--- config.mk ---
export PLATFORM = asap7
export DESIGN_NAME = psum_drain
export DESIGN_NICKNAME = d
export VERILOG_FILES = /design/src/rtl/psum_drain.sv
export SDC_FILE = /design/constraint.sdc
export NUM_CORES = 1
export LEC_CHECK = 0
export ABC_AREA = 1
export ABC_CLOCK_PERIOD_IN_PS = 960
export BUFFER_PORTS_ARGS = -buffer_cell BUFx2_ASAP7_75t_R
export CAP_MARGIN = 20
export CORE_AREA = 1 1 17.1 17.3
export CORNER = WC
export DETAILED_ROUTE_END_ITERATION = 12
export DIE_AREA = 0 0 18.1 18.3
export PLACE_DENSITY_LB_ADDON = 0.2
export REMOVE_ABC_BUFFERS = 1
export SETUP_SLACK_MARGIN = 15.0
export SLEW_MARGIN = 25
export SYNTH_ARGS = -nofsm -noshare
export SYNTH_HDL_FRONTEND = slang
export SYNTH_SLANG_ARGS = --single-unit
--- constraint.sdc ---
# times in ps, capacitances in fF
create_clock -name clk -period 960 [get_ports clk]
set_input_delay 48 -clock clk [delete_from_list [all_inputs] [get_ports clk]]
set_output_delay 48 -clock clk [all_outputs]
set_load 2 [all_outputs]
--- src/rtl/psum_drain.sv ---
// Drains POX parallel MAC results into a serial word stream through a
// two-entry group buffer, stalling the MAC bank while both entries are full.
module psum_drain #(
    parameter int DW  = 32,
    parameter int POX = 3
) (
    input  logic                    clk,
    input  logic                    rst,
    input  logic [DW-1:0]           res_in  [POX],
    input  logic                    done_in [POX],
    output logic                    hold,
    output logic [DW-1:0]           out_data,
    output logic [$clog2(POX)-1:0]  out_idx,
    output logic                    out_last,
    output logic                    out_valid,
    input  logic                    out_ready,
    output logic                    err
);

    localparam int IW = $clog2(POX);

    typedef enum logic {IDLE, SEND} state_t;

    state_t          state_q, state_d;
    logic [1:0]      count_q, count_d;
    logic            wr_q, wr_d;
    logic            rd_q, rd_d;
    logic [IW-1:0]   lane_q, lane_d;
    logic            err_q, err_d;
    logic [DW-1:0]   mem_q [2][POX];

    logic allDone, anyDone, protoErr;
    logic handshake, lastLane, pop, accept;

    always_comb begin
        allDone = 1'b1;
        anyDone = 1'b0;
        for (int i = 0; i < POX; i++) begin
            allDone = allDone & done_in[i];
            anyDone = anyDone | done_in[i];
        end
        protoErr  = anyDone & ~allDone;
        handshake = (state_q == SEND) & out_ready;
        lastLane  = (lane_q == IW'(POX - 1));
        pop       = handshake & lastLane;
        // A full buffer can still take a group when its head leaves in the same cycle.
        accept    = allDone & ((count_q != 2'd2) | pop);
    end

    always_comb begin
        count_d = count_q + {1'b0, accept} - {1'b0, pop};
        wr_d    = wr_q ^ accept;
        rd_d    = rd_q ^ pop;
        lane_d  = lane_q;
        err_d   = err_q | protoErr | (allDone & ~accept);
        state_d = state_q;
        if (handshake) begin
            lane_d = lastLane ? '0 : lane_q + IW'(1);
        end
        case (state_q)
            IDLE:    if (count_d != 2'd0) state_d = SEND;
            SEND:    if (pop && count_d == 2'd0) state_d = IDLE;
            default: state_d = IDLE;
        endcase
    end

    always_ff @(posedge clk or posedge rst) begin
        if (rst) begin
            state_q <= IDLE;
            count_q <= 2'd0;
            wr_q    <= 1'b0;
            rd_q    <= 1'b0;
            lane_q  <= '0;
            err_q   <= 1'b0;
        end else begin
            state_q <= state_d;
            count_q <= count_d;
            wr_q    <= wr_d;
            rd_q    <= rd_d;
            lane_q  <= lane_d;
            err_q   <= err_d;
        end
    end

    // Buffer contents are only meaningful once counted, so they carry no reset.
    always_ff @(posedge clk) begin
        if (accept) begin
            for (int i = 0; i < POX; i++) begin
                mem_q[wr_q][i] <= res_in[i];
            end
        end
    end

    assign out_valid = (state_q == SEND);
    assign out_data  = out_valid ? mem_q[rd_q][lane_q] : '0;
    assign out_idx   = lane_q;
    assign out_last  = out_valid & lastLane;
    assign hold      = (count_q == 2'd2);
    assign err       = err_q;

endmodule

--- asap7_excerpts/config.mk ---
# Excerpt of asap7/config.mk
# The design's config.mk overrides what is set with ?=.
export DONT_USE_CELLS          = *x1p*_ASAP7* *xp*_ASAP7*
export DONT_USE_CELLS          += SDF* ICG*
export IO_PLACER_H             ?= M4
export IO_PLACER_V             ?= M5
export MIN_ROUTING_LAYER       ?= M2
export MIN_CLK_ROUTING_LAYER   ?= M4
export MAX_ROUTING_LAYER       ?= M7
--- asap7_excerpts/tech.lef ---
# Excerpt of asap7/lef/asap7_tech_1x_201209.lef
LAYER M1
  TYPE ROUTING ;
  DIRECTION VERTICAL ;
  PITCH 0.036 ;
  WIDTH 0.018 ;
END M1
LAYER M2
  TYPE ROUTING ;
  DIRECTION HORIZONTAL ;
  WIDTH 0.018 ;
  PITCH 0.045 0.036 ;
END M2
LAYER M3
  TYPE ROUTING ;
  DIRECTION VERTICAL ;
  PITCH 0.036 ;
  WIDTH 0.018 ;
END M3
LAYER M4
  TYPE ROUTING ;
  DIRECTION HORIZONTAL ;
  PITCH 0.048 ;
  WIDTH 0.024 ;
END M4
LAYER M5
  TYPE ROUTING ;
  DIRECTION VERTICAL ;
  PITCH 0.048 ;
  WIDTH 0.024 ;
END M5
LAYER M6
  TYPE ROUTING ;
  DIRECTION HORIZONTAL ;
  PITCH 0.064 ;
  WIDTH 0.032 ;
END M6
LAYER M7
  TYPE ROUTING ;
  DIRECTION VERTICAL ;
  PITCH 0.064 ;
  WIDTH 0.032 ;
  TYPE ROUTING ;
  DIRECTION VERTICAL ;
END M7
# Excerpt of asap7/lef/asap7sc7p5t_28_R_1x_220121a.lef
SITE asap7sc7p5t
  CLASS CORE ;
  SIZE 0.054 BY 0.270 ;
END asap7sc7p5t
--- asap7_excerpts/setRC.tcl ---
# Excerpt of asap7/setRC.tcl
# kohm/um and fF/um, for estimates until the routed wires are extracted.
set_layer_rc -layer M2 -resistance 4.62311E-02 -capacitance 1.84542E-01
set_layer_rc -layer M3 -resistance 3.63251E-02 -capacitance 1.53955E-01
set_layer_rc -layer M4 -resistance 2.03083E-02 -capacitance 1.89434E-01
set_layer_rc -layer M5 -resistance 1.93005E-02 -capacitance 1.71593E-01
set_layer_rc -layer M6 -resistance 1.18619E-02 -capacitance 1.76146E-01
set_layer_rc -layer M7 -resistance 1.25311E-02 -capacitance 1.47030E-01
set_wire_rc -signal -resistance 3.23151E-02 -capacitance 1.73323E-01
set_wire_rc -clock -resistance 5.13971E-02 -capacitance 1.44549E-01
--- asap7_excerpts/cells.lib ---
/* Parts of the Liberty data used for synthesis and timing (excerpt, values as in the source). It
   holds, for a selection of cell families, the type with the most instances after synthesis (run
   1). It also covers part of the worst setup path after synthesis (run 1). Some of that path's arcs
   have their delay table, in full. The other tables are samples, cut to their first index points.
   All files have the units and conditions of the first. Everything else is left out. */
/* asap7/lib/NLDM/asap7sc7p5t_INVBUF_RVT_SS_nldm_220122.lib.gz */
library (asap7sc7p5t_INVBUF_RVT_SS_nldm_211120) {
  delay_model : table_lookup;
  capacitive_load_unit (1,ff);
  leakage_power_unit : "1pW";
  time_unit : "1ps";
  voltage_unit : "1V";
  nom_temperature : 100;
  nom_voltage : 0.63;
  operating_conditions (PVT_0P63V_100C) {
    process : 1;
    temperature : 100;
    voltage : 0.63;
  }
  lu_table_template (delay_template_7x7_x1) {
    variable_1 : input_net_transition;
    variable_2 : total_output_net_capacitance;
  }
  cell (BUFx12f_ASAP7_75t_R) {
    area : 0.26244;
    pin (Y) {
      direction : output;
      function : "A";
      max_capacitance : 368.64;
      timing () {
        related_pin : "A";
        timing_sense : positive_unate;
        timing_type : combinational;
        cell_fall (delay_template_7x7_x1) {
          index_1 ("5, 10, 20, 40, 80, 160, 320");
          index_2 ("5.76, 11.52, 23.04, 46.08, 92.16, 184.32, 368.64");
          values ( \
            "23.6918, 27.183, 32.9669, 43.2012, 62.624, 100.929, 177.244", \
            "25.4986, 28.969, 34.8363, 45.0602, 64.4995, 102.77, 179.099", \
            "29.0593, 32.5401, 38.3437, 48.5893, 68.0338, 106.332, 182.655", \
            "35.9052, 39.4659, 45.3064, 55.5714, 74.96, 113.255, 189.539", \
            "45.8674, 49.6192, 55.7432, 66.1975, 85.6424, 123.823, 200.111", \
            "59.0847, 63.2252, 69.7302, 80.5908, 100.303, 138.447, 214.637", \
            "76.0352, 80.6907, 87.8992, 99.342, 119.361, 157.613, 233.772" \
          );
        }
      }
    }
    pin (A) {
      direction : input;
      capacitance : 2.17579;
      rise_capacitance : 2.17579;
      fall_capacitance : 2.17482;
    }
  }
}
/* asap7/lib/NLDM/asap7sc7p5t_OA_RVT_SS_nldm_211120.lib.gz */
library (asap7sc7p5t_OA_RVT_SS_nldm_211120) {
  power_lut_template (power_template_7x7_x1) {
    variable_1 : input_transition_time;
    variable_2 : total_output_net_capacitance;
  }
  cell (OAI21x1_ASAP7_75t_R) {
    area : 0.11664;
    leakage_power () {
      value : 1909.21;
    }
    pin (Y) {
      direction : output;
      function : "(!A1 * !A2) + (!B)";
      max_capacitance : 46.08;
      internal_power () {
        related_pin : "B";
        when : "(!A1 * A2)";
        rise_power (power_template_7x7_x1) {
          index_1 ("5, 10");
          index_2 ("0.72, 1.44, 2.88");
          values ( \
            "0.260313, 0.26357, 0.266428", \
            "0.255686, 0.258936, 0.263544" \
          );
        }
      }
    }
    pin (A1) {
      direction : input;
      capacitance : 1.02824;
      rise_capacitance : 1.02824;
      fall_capacitance : 1.01848;
    }
    pin (A2) {
      direction : input;
      capacitance : 0.874367;
      rise_capacitance : 0.874367;
      fall_capacitance : 0.872499;
    }
    pin (B) {
      direction : input;
      capacitance : 1.16756;
      rise_capacitance : 1.16664;
      fall_capacitance : 1.16756;
    }
  }
}
/* asap7/lib/NLDM/asap7sc7p5t_SEQ_RVT_SS_nldm_220123.lib */
library (asap7sc7p5t_SEQ_RVT_SS_nldm_220123) {
  power_lut_template (passive_power_template_7x1) {
    variable_1 : input_transition_time;
  }
  cell (DFFHQNx1_ASAP7_75t_R) {
    area : 0.2916;
    leakage_power () {
      value : 3148.24;
    }
    pin (QN) {
      direction : output;
      function : "IQN";
      max_capacitance : 46.08;
    }
    pin (CLK) {
      direction : input;
      capacitance : 0.446638;
      rise_capacitance : 0.446567;
      fall_capacitance : 0.446638;
      internal_power () {
        when : "(!D * !QN)";
        fall_power (passive_power_template_7x1) {
          index_1 ("5, 10");
          values ( \
            "0.451302, 0.449199" \
          );
        }
      }
    }
    pin (D) {
      direction : input;
      capacitance : 0.524726;
      rise_capacitance : 0.524726;
      fall_capacitance : 0.518657;
    }
    ff (IQN,IQNN) {
      clocked_on : "CLK";
      next_state : "!D";
    }
  }
}
/* asap7/lib/NLDM/asap7sc7p5t_SIMPLE_RVT_SS_nldm_211120.lib.gz */
library (asap7sc7p5t_SIMPLE_RVT_SS_nldm_211120) {
  lu_table_template (delay_template_7x7_x1) {
    variable_1 : input_net_transition;
    variable_2 : total_output_net_capacitance;
  }
  cell (NAND2x1_ASAP7_75t_R) {
    area : 0.08748;
    leakage_power () {
      value : 1019.9;
    }
    pin (Y) {
      direction : output;
      function : "(!A) + (!B)";
      max_capacitance : 46.08;
    }
    pin (A) {
      direction : input;
      capacitance : 0.924899;
      rise_capacitance : 0.924899;
      fall_capacitance : 0.89242;
    }
    pin (B) {
      direction : input;
      capacitance : 0.924444;
      rise_capacitance : 0.924352;
      fall_capacitance : 0.924444;
    }
  }
  cell (NOR2x2_ASAP7_75t_R) {
    area : 0.1458;
    pin (Y) {
      direction : output;
      function : "(!A * !B)";
      max_capacitance : 92.16;
      timing () {
        related_pin : "B";
        timing_sense : negative_unate;
        timing_type : combinational;
        cell_fall (delay_template_7x7_x1) {
          index_1 ("5, 10, 20, 40, 80, 160, 320");
          index_2 ("1.44, 2.88, 5.76, 11.52, 23.04, 46.08, 92.16");
          values ( \
            "10.3059, 13.9895, 21.1008, 35.1225, 63.0514, 118.84, 230.519", \
            "12.0117, 15.7406, 22.9417, 36.9486, 64.8714, 120.69, 232.24", \
            "15.6109, 19.4243, 26.5561, 40.7421, 68.6444, 124.404, 235.833", \
            "20.764, 25.9905, 34.0992, 48.1849, 76.2921, 132.044, 243.336", \
            "28.0662, 35.3628, 46.5631, 63.4651, 91.5749, 147.092, 258.34", \
            "38.5984, 48.7032, 64.3616, 87.7314, 122.444, 178.716, 288.761", \
            "54.1154, 67.5355, 89.3344, 121.215, 169.709, 239.811, 352.845" \
          );
        }
      }
    }
    pin (A) {
      direction : input;
      capacitance : 1.81013;
      rise_capacitance : 1.75854;
      fall_capacitance : 1.81013;
    }
    pin (B) {
      direction : input;
      capacitance : 1.92722;
      rise_capacitance : 1.92722;
      fall_capacitance : 1.9247;
    }
  }
}
======== The excerpt's cells in the synthesized netlist (run 1) ========
cells by type
  library cell      count  area of all instances (um^2)
  NAND2x1           226    19.770
  OAI21x1           195    22.745
  DFFHQNx1          192    55.987
  BUFx12f           10     2.624
  NOR2x2            3      0.437
  other types (18)  404    40.095
  all cells         1030   141.659

======== Worst setup path after synthesis (run 1), arc by arc ========
Ideal clock, no wire load.
launch
  path kind ............................... reg-to-reg
  launch clock arrival .................... 0.0 ps
arc by arc
  library cell  timing arc  edge in and out  slew at the input (ps)  fanout  load capacitance (fF)  arc delay (ps)  output arrival (ps)
  DFFASRHQNx1   CLK->QN     rise->fall       0.0                     5       4.37                   112.7           112.7
  INVx2         A->Y        fall->rise       74.0                    2       3.93                   38.5            151.2
  NOR2x2        B->Y        rise->fall       46.7                    1       1.91                   23.8            175.0
  NAND2x2       B->Y        fall->rise       33.3                    4       3.59                   29.6            204.6
  NOR2x1        B->Y        rise->fall       39.3                    2       1.53                   26.1            230.7
  OA21x2        A1->Y       fall->fall       40.7                    1       1.12                   43.6            274.3
  BUFx6f        A->Y        fall->fall       16.5                    3       3.88                   28.8            303.1
  BUFx12f       A->Y        fall->fall       13.9                    10      20.52                  34.9            338.0
  BUFx4f        A->Y        fall->fall       25.9                    10      8.72                   42.1            380.1
  OAI21x1       A2->Y       fall->rise       28.9                    1       0.52                   19.4            399.5
end of the path
  data arrival time ....................... 399.5 ps
  data required time ...................... 930.1 ps
  path slack .............................. 530.6 ps

==> results of run 1 <==
[cell usage in the layout, fill, tap and decap left out, drive strengths merged]
cell	n
AND2	2
AO21	68
AOI21	33
BUF	385
CKINVDC	3
DFFASRHQN	8
DFFHQN	192
INV	78
NAND2	261
NAND3	2
NOR2	47
OA21	1
OA211	64
OAI21	195
OR3	1
TIEHI	8
XOR2	3
[power by group through the flow]
stage,Combinational (uW),Clock [uW],Sequential (uW)
finish,440,153,457
global route,467,160,465
CTS,435,155,458
detailed placement,425,0,466
global placement,413,0,467
floorplan,368,0,485
[worst max-delay path, cell delays in order (launching register included)]
cell	delay [ps]
DFFASRHQNx1	125
INVx2	34
NOR2x1	72
BUFx2	97
OA211x2	84
NOR2x1	19
AOI21x1	18
BUFx2	45
[registers in the layout (all words and copies together), names as in the netlist]
signal	cells
out_idx	2
out_valid	1
mem_q	192
count_q	2
wr_q	1
err	1
rd_q	1
[metal layers]
metal | vias up | track usage [%] | routed length [um] | part of all wire (%)
M1 | 3987 | - | - | -
M2 | 5119 | 21.2 | 970 | 40
M3 | 366 | 18.2 | 1170 | 48
M4 | 80 | 2.94 | 200 | 8.3
M5 | 0 | 2.69 | 81 | 3.3
M6 | 0 | 0 | 0 | 0
M7 | - | 0 | 0 | 0
[metrics by stage]
step | cells | power (uW)
6_report | 1471 | 1050
3_5_place_dp | 1238 | 891
5_1_grt | 1471 | 1090
2_1_floorplan | 960 | 853
3_3_place_gp | 1232 | 880
4_1_cts | 1465 | 1050
[layout make-up]
cell class,count,area [um^2]
flip-flops and latches,200,59.0
fillers,1389,88.8
inverters,75,3.34
well taps,120,3.50
repair buffers,362,28.5
clock buffers,23,4.71
multi-input cells,677,70.3
clock inverters,6,1.22
tie cells,8,0.350
[logic make-up (layout without fill, tap and decap cells)]
| family | count (synthesis) | in the layout |
|---|---|---|
| flops | 200 | 200 |
| compound gates | 361 | 361 |
| buf+inv | 152 | 466 |
| xor+xnor | 3 | 3 |
| other cells | 1 | 8 |
| simple gates | 313 | 313 |
[how the worst max path moves through the flow]
stage	cells past startpoint	endpoint	slack (ps)	startpoint
global route	7	out_data[10]	259	out_idx[1]
CTS	7	out_data[0]	261	out_idx[1]
floorplan	6	mem_q[1][0]	-823	out_valid
detailed placement	8	mem_q[0][32]	382	out_idx[0]
global placement	8	mem_q[1][39]	387	out_idx[0]
finish	7	out_data[10]	287	out_idx[1]
==> flow_summary.toml, run 1 <==
[die]
die_w_um = 18.1
core_area_um2 = 260
dieArea_um2 = 331
die_h_um = 18.3
io_pins = 140
start_util_pct = 54.5
num_rows = 60

[drt]
drtPass1Iterations = 3
detail_route.vias_per_cell = 6.49
ant_nets = 0
routed_wl_um = 2420
wl_per_cell_um = 1.65
drc_errors = 0
drt-initial-drc-count = 139
vias = 9552

[yosys]
synth_comb_area_leader = "compound AO/OA/AOI/OAI gates"
yosysMostFrequentCell = "NAND2x1"
synth_compound_area_share_pct = 28.3
synth.cell_area_um2 = 142
ys_async_sr_fraction_pct = 4.00
syn_area_per_cell_um2 = 0.138
synth_common_cells = "NAND2x1, OAI21x1, DFFHQNx1"
synth.largest_area_cell = "DFFHQNx1"
yosysTopAreaCellShare_pct = 39.5
yosysUniqueCellTypes = 23
ys_warn_count = 1
ys_seq_elements = 200
ys_top_cells_by_area = "DFFHQNx1, OAI21x1, NAND2x1, OA211x2, AO21x1"
syn-instance-count = 1030
ys_dominant_reg_cell = "DFFHQNx1"
synth-seq-area-share_pct = 41.7
synth_xor_xnor_area_share_pct = 0.340
yosys.area_share.adder_pct = 0
yosys.area_share.simple_pct = 21.0

[placement]
placed_area_um2 = 149
pre_cts_ws_ps = 382
place_hpwl_um = 1590
gp_congestion = 0.521
io_buffers = 139

[critical_path]
required_ps = 912
critPathMaxFanout = 20
cp-end-kind = "output port"
critPathLaunchType = "register"
rr_startpoint = "out_idx[0]"
worstPathArrival_ps = 625
setup.worst_path.class = "reg -> out"
r2r_slack_ps = 361
reg2reg_to = "mem_q[0][52]"
reg2regPathDepth = 10

[pwr]
power.density_nw_per_um2 = 6150
clockPowerShare_pct = 14.6
pwr-share-comb_pct = 41.9
p_int_uw = 684
ir_drop_mv = 3.48
switching_share_pct = 34.7
p_seq_share_pct = 43.5
p_switching_uw = 365
p_leak_uw = 1.96

[sta]
drv_slew = 0
max_slew_margin_pct = 12.9
worstMarginPinSlew_ps = 279
timing.setup.tns_ps = 0
finalCriticalPeriod_ps = 673
fin_crit_sh_pct = 70.1
rsz0062_at_grt = "no"
fin_ws_ps = 287
fmax_mhz = 1490
final_hold_viol_count = 0
setup_viol = 0
finClkSkew_ps = 8.99
holdWs_ps = 4.20

[clocking]
path_clk_slew_ps = 30
cts.sinks = 200
cts_buffer_depth = 2
hold_buffers = 198
cts_root_buffer = "BUFx4"
cts_buffers = 17
cts_tree = "built"
cts-resized-gates = 0
htree_levels = 4
postCtsSetupBuffers = 0
clk_latency_ps = 126

[layout]
design_area_um2 = 171
drive_gt1_share_pct = 37.2
diodes = 0
syn_to_final_growth_pct = 20.7
nets = 1443
postLayoutCoreUtil_pct = 65.8

[job]
cap_violations = 0

[global_routing]
gr-total-overflow = 0
grt_max_degree = 93
grt_pass1_vias = 9352
grt_pass1_wl_um = 4080
grtUsageTotal_pct = 9.19

[hold_path]
hold-path-cell-count = 5
hp-class = "in -> reg"
min_to = "mem_q[1][50]"
hp-start = "res_in[50]"

[outcome]
status = "finished clean"
No activity file was read; power rests on OpenSTA's default activity.
==> inputs of run 2 (changes only) <==
--- a/config.mk
+++ b/config.mk
@@ -5,14 +5,14 @@
 export SDC_FILE = /design/constraint.sdc
 export NUM_CORES = 1
 export LEC_CHECK = 0
-export ABC_AREA = 1
-export ABC_CLOCK_PERIOD_IN_PS = 960
+export ABC_AREA = 0
+export ABC_CLOCK_PERIOD_IN_PS = 560
 export BUFFER_PORTS_ARGS = -buffer_cell BUFx2_ASAP7_75t_R
 export CAP_MARGIN = 20
-export CORE_AREA = 1 1 17.1 17.3
+export CORE_AREA = 1 1 18.9 19.1
 export CORNER = WC
 export DETAILED_ROUTE_END_ITERATION = 12
-export DIE_AREA = 0 0 18.1 18.3
+export DIE_AREA = 0 0 19.9 20.1
 export PLACE_DENSITY_LB_ADDON = 0.2
 export REMOVE_ABC_BUFFERS = 1
 export SETUP_SLACK_MARGIN = 15.0
==> constraint.sdc (replaced) <==
# times in ps, capacitances in fF
create_clock -name clk -period 560 [get_ports clk]
set_input_delay 28 -clock clk [delete_from_list [all_inputs] [get_ports clk]]
set_output_delay 28 -clock clk [all_outputs]
set_load 2 [all_outputs]
==> run 2 against run 1 <==
  * Core utilization is 1.5 points lower
  * Synthesized cell count up 17%
  * Final cell count up 13%
  * Wire length is 48% higher
  * Clock skew up 1.3 ps
  * Largest power group is now combinational logic
  * Combinational power rose by 140%
==> flow_summary.toml, run 2 <==
[outcome]
status = "finished clean"

[layout]
largest_reg_flops = 192
syn_to_final_growth_pct = 19.9
layout_common_cells = "BUFx2, OA21x2, INVx1"
nets = 1618
final_common_cell = "BUFx2"
largest_register = "mem_q"
diodes = 0
drive_gt1_share_pct = 59.9
n_fill_cell = 1601

[clocking]
cts_buffer_depth = 2
htree_levels = 4
cts_root_buffer = "BUFx4"
cts_tree = "built"
cts_buffers = 17
path_clk_slew_ps = 33
cts.sinks = 200
clk_latency_ps = 129

[critical_path]
setup.worst_path.class = "reg -> out"
worstPathArrival_ps = 517
cp-end-kind = "output port"
critPathMaxFanout = 35
critPathLaunchType = "register"
required_ps = 532

[sta]
drv_slew = 0
setup_viol = 0
worstMarginPinSlew_ps = 215
rsz0062_at_grt = "yes"
final_hold_viol_count = 0
finClkSkew_ps = 10.3
finalCriticalPeriod_ps = 545
fmax_mhz = 1830
fin_crit_sh_pct = 97.4
max_slew_margin_pct = 32.9
timing.setup.tns_ps = 0

[yosys]
syn-instance-count = 1201
ys_async_sr_fraction_pct = 4.00
synth.cell_area_um2 = 171
ys_warn_count = 1
ys_seq_elements = 200
ys_dominant_reg_cell = "DFFHQNx1"
synth-seq-area-share_pct = 34.6
syn_area_per_cell_um2 = 0.142
yosysTopAreaCellShare_pct = 32.8
yosysUniqueCellTypes = 28
ys_top_cells_by_area = "DFFHQNx1, AO211x2, OA21x2, INVx1, BUFx2"
synth_common_cells = "OA21x2, INVx1, AO211x2, DFFHQNx1, BUFx2"
yosysMostFrequentCell = "OA21x2"
synth.largest_area_cell = "DFFHQNx1"

[pwr]
p_seq_share_pct = 35.3
p_int_uw = 1360
power.density_nw_per_um2 = 10200
pwr-share-comb_pct = 51.0
p_leak_uw = 2.28
clockPowerShare_pct = 13.7
switching_share_pct = 35.2
ir_drop_mv = 3.42
total_power_uw = 2100
p_switching_uw = 738

[drt]
detail_route.vias_per_cell = 7.30
wl_per_cell_um = 2.16
drtPass1Iterations = 4
m4WireLength_um = 311
vias = 12126
routedLengthm2_um = 1410
drt-initial-drc-count = 229
m3WireLength_um = 1790
routed_wl_um = 3600
drc_errors = 0
ant_nets = 0

[global_routing]
grt_max_degree = 81
grt_pass1_wl_um = 5530
gr-total-overflow = 0
grtUsageTotal_pct = 10.7
grt_pass1_vias = 11437

[die]
dieArea_um2 = 400
start_util_pct = 53.6
io_pins = 140
die_w_um = 19.9
core_area_um2 = 319
die_h_um = 20.1
num_rows = 66

[placement]
place_hpwl_um = 2000
io_buffers = 139
gp_congestion = 0.536

[job]
cap_violations = 0

[hold_path]
hp-class = "in -> reg"
## run 2: cell count changes in the layout (fill, tap and decap cells not counted), moves of 27 or more
cell     change
OA21x2     +223
OAI21x1    -193
AO211x2    +192
NAND2x1    -185
INVx1      +125
BUFx2       +42
NAND2x2     -35
AOI21x1     -30
AO32x1      +27
OA211x2     -27
## run 2: logic make-up after synthesis
kind of cell | Yosys count | share of synthesized area [%]
compound gates | 554 | 47.9
xor+xnor | 3 | 0.282
buf+inv | 321 | 10.8
flops | 200 | 34.6
other cells | 1 | 0.0256
simple gates | 122 | 6.43
## run 2: per-layer routing
metal	global-route usage (%)	vias up	share of wire, %
M4	2.59	95	8.7
M7	0	-	0
M3	21.9	600	50
M6	0	0	0
M1	-	4774	-
M2	24.8	6657	39
M5	2.42	0	2.5
## run 2: final cells by class
| cell class | count | area (um^2) | area share [%] |
|---|---|---|---|
| clock buffer | 24 | 5.15 | 2.51 |
| clock inverter | 8 | 1.43 | 0.698 |
| inverter | 199 | 8.75 | 4.27 |
| multi-input combinational | 679 | 93.8 | 45.8 |
| sequential | 200 | 59.0 | 28.8 |
| tap | 132 | 3.85 | 1.88 |
| tie | 8 | 0.350 | 0.171 |
| timing repair buffer | 411 | 32.5 | 15.9 |
## run 2: path summary, 6_finish.rpt
check / start / end / slack, ps / cells past startpoint
setup reg to reg: out_idx[0] / mem_q[1][37] / 24 / 8
hold / removal: res_in[5] / mem_q[1][5] / 3 / 5
max in group asynchronous: rst / out_idx[0] / 509 / 6
min in group asynchronous: rst / err / 10 / 6
setup / recovery: out_idx[0] / out_data[16] / 15 / 7
hold reg to reg: mem_q[0][19] / mem_q[0][19] / 101 / 2
## run 2: timing repair
action | 4_1_cts | 5_1_grt
resized for setup | 20 | 20
pin swaps | 0 | 1
hold buffers | 206 | 27
endpoints found under the hold margin | 205 | 38
setup endpoints to repair | 32 | 33
cloned | 2 | 1
setup buffers | 2 | 1
## run 2: power groups by stage
| stage | sequential, uW | clock [uW] | combinational [uW] |
|---|---|---|---|
| after detailed placement | 752 | 0 | 1010 |
| after global routing | 749 | 298 | 1120 |
| after floorplan | 782 | 0 | 728 |
| after global placement | 751 | 0 | 998 |
| final | 740 | 287 | 1070 |
| after CTS | 738 | 288 | 1050 |
## run 2: critical path, cell delays in order (launching register included)
cell and delay, ps:
DFFASRHQNx1 91, BUFx6f 42, BUFx16f 40, NOR2x1 35
AO21x1 37, AO32x1 47, OA21x2 37, BUFx2 33
## run 2: stage by stage
stage / setup WS, ps / utilization, % / hold WS [ps] / cell area (um^2) / std cells
after detailed placement: 73.2 / 56.3 / 65.7 / 179 / 1390
after floorplan: -2534 / - / 26.0 / 161 / 1086
after global routing: 3.59 / 64.3 / 0.0423 / 205 / 1661
after global placement: 79.9 / 56.1 / 65.3 / 179 / 1388
final: 14.7 / 64.3 / 3.04 / 205 / 1661
after CTS: 21.6 / 63.3 / 0.00791 / 202 / 1632
==> inputs of run 3 (changes only) <==
--- a/config.mk
+++ b/config.mk
@@ -5,14 +5,14 @@
 export SDC_FILE = /design/constraint.sdc
 export NUM_CORES = 1
 export LEC_CHECK = 0
-export ABC_AREA = 0
+export ABC_AREA = 1
 export ABC_CLOCK_PERIOD_IN_PS = 560
 export BUFFER_PORTS_ARGS = -buffer_cell BUFx2_ASAP7_75t_R
 export CAP_MARGIN = 20
-export CORE_AREA = 1 1 18.9 19.1
+export CORE_AREA = 1 1 17.5 17.7
 export CORNER = WC
 export DETAILED_ROUTE_END_ITERATION = 12
-export DIE_AREA = 0 0 19.9 20.1
+export DIE_AREA = 0 0 18.5 18.7
 export PLACE_DENSITY_LB_ADDON = 0.2
 export REMOVE_ABC_BUFFERS = 1
 export SETUP_SLACK_MARGIN = 15.0
==> run 3 against run 2 <==
  * Core utilization rose by 4.2 points
  * Final cell count increased by 1.2%
  * Clock skew is 0.23 ps lower
  * Critical path depth grew 4
  * First-iteration DRC count fell by 45%
  * Wire length down 23%
  * Clock power decreased by 10%
  * Critical endpoint is now mem_q[0][24]
==> flow_summary.toml, run 3 (synthesis results as in run 1) <==
[drt]
m3WireLength_um = 1410
drtPass1Iterations = 3
drc_errors = 0
m4WireLength_um = 215
vias = 10574
routed_wl_um = 2770
drt-initial-drc-count = 125
detail_route.vias_per_cell = 6.29
ant_nets = 0
wl_per_cell_um = 1.65
routedLengthm2_um = 1060

[critical_path]
required_ps = 680
worstPathArrival_ps = 661
critPathLaunchType = "register"
worst_path_max_delay_cell = "DFFASRHQNx1"
max_stage_delay_ps = 125
worstPathCellList = "BUFx2, INVx2, NOR2x2, NAND2x2, NOR2x1, OA21x2, BUFx6f, BUFx6f, NAND2x1, BUFx2, OAI21x1"
setup.worst_path.class = "reg -> reg"
cp-end-kind = "register"
r2r_slack_ps = 19
crit_buf_inv = 5
cp_top_family = "buffers and inverters"
critPathMaxFanout = 35

[job]
cap_violations = 0

[sta]
max_slew_margin_pct = 48.7
final_hold_viol_count = 0
fin_ws_ps = 19.3
drv_slew = 0
finClkSkew_ps = 10.1
finalCriticalPeriod_ps = 541
rsz0062_at_grt = "yes"
fin_crit_sh_pct = 96.6
holdWs_ps = 7.66
fmax_mhz = 1850
timing.setup.tns_ps = 0
setup_viol = 0
worstMarginPinSlew_ps = 164

[die]
io_pins = 140
core_area_um2 = 271
num_rows = 61
die_h_um = 18.7
start_util_pct = 52.2
die_w_um = 18.5
dieArea_um2 = 346

[global_routing]
grtUsageTotal_pct = 9.23
grt_pass1_wl_um = 4240
grt_pass1_vias = 9398
grt_max_degree = 74
gr-total-overflow = 0

[layout]
final_common_cell = "BUFx2"
nets = 1648
ff_latch_area_um2 = 59.0
syn_to_final_growth_pct = 31.2
largest_reg_flops = 192
largest_register = "mem_q"
postLayoutCoreUtil_pct = 68.5
drive_gt1_share_pct = 45.7
n_fill_cell = 1368
multi_input_area_um2 = 70.5
layout_common_cells = "BUFx2, NAND2x1, OAI21x1"
diodes = 0

[pwr]
total_power_uw = 1820
p_leak_uw = 2.21
power.density_nw_per_um2 = 9790
ir_drop_mv = 5.57

[placement]
gp_congestion = 0.522
place_hpwl_um = 1680
io_buffers = 139
pre_cts_ws_ps = 76.5

[outcome]
status = "finished clean"

[clocking]
cts_root_buffer = "BUFx4"
cts_buffers = 17
htree_levels = 4
path_clk_slew_ps = 29
cts_buffer_depth = 2
clk_latency_ps = 127
cts.sinks = 200
cts_tree = "built"

[hold_path]
hp-class = "in -> reg"
run 3: tightest hold or removal path, cell delays in order:
cell,delay [ps]
BUFx2,23
NAND3x1,29
NOR2x1,29
OAI21x1,20
AOI21x1,17
NAND2x1,12
run 3: worst paths after layout:
path / from / to / depth (start not counted)
hold / removal: done_in[0] / out_valid / 6
setup / recovery: out_idx[0] / mem_q[0][24] / 11
hold reg to reg: mem_q[1][23] / mem_q[1][23] / 1
max in group asynchronous: rst / count_q[0] / 6
min in group asynchronous: rst / out_idx[1] / 6
setup reg to reg: out_idx[0] / mem_q[0][24] / 11
run 3: layer usage:
metal | up-vias | global-route usage, % | share of wire (%)
M1 | 4401 | - | -
M2 | 5647 | 21.0 | 38
M3 | 438 | 18.8 | 51
M4 | 88 | 2.51 | 7.8
M5 | 0 | 2.65 | 3.2
M6 | 0 | 0 | 0
M7 | - | 0 | 0
run 3: final cells by class:
class	instances	area share [%]
multi-input cells	677	37.9
flip-flops and latches	200	31.7
repair buffers	567	23.3
clock buffers	19	1.96
well taps	122	1.91
inverters	75	1.80
clock inverters	13	1.22
tie cells	8	0.188
run 3: power by group:
group          internal (uW)  switching, uW
clock network            120            136
registers                650            132
logic                    391            388
total                   1160            657
run 3: timing repair:
action                                  4_1_cts  5_1_grt
cloned                                        0        1
gates resized for setup                       9       26
setup buffers                                 3        4
hold buffers                                258      131
endpoints found under the setup margin       32       61
endpoints found under the hold margin       206       86
run 3: stage by stage:
step / cell area, um^2 / instances
finish: 186 / 1681
global route: 186 / 1681
CTS: 175 / 1545
detailed placement: 150 / 1252
global placement: 150 / 1252
floorplan: 133 / 960
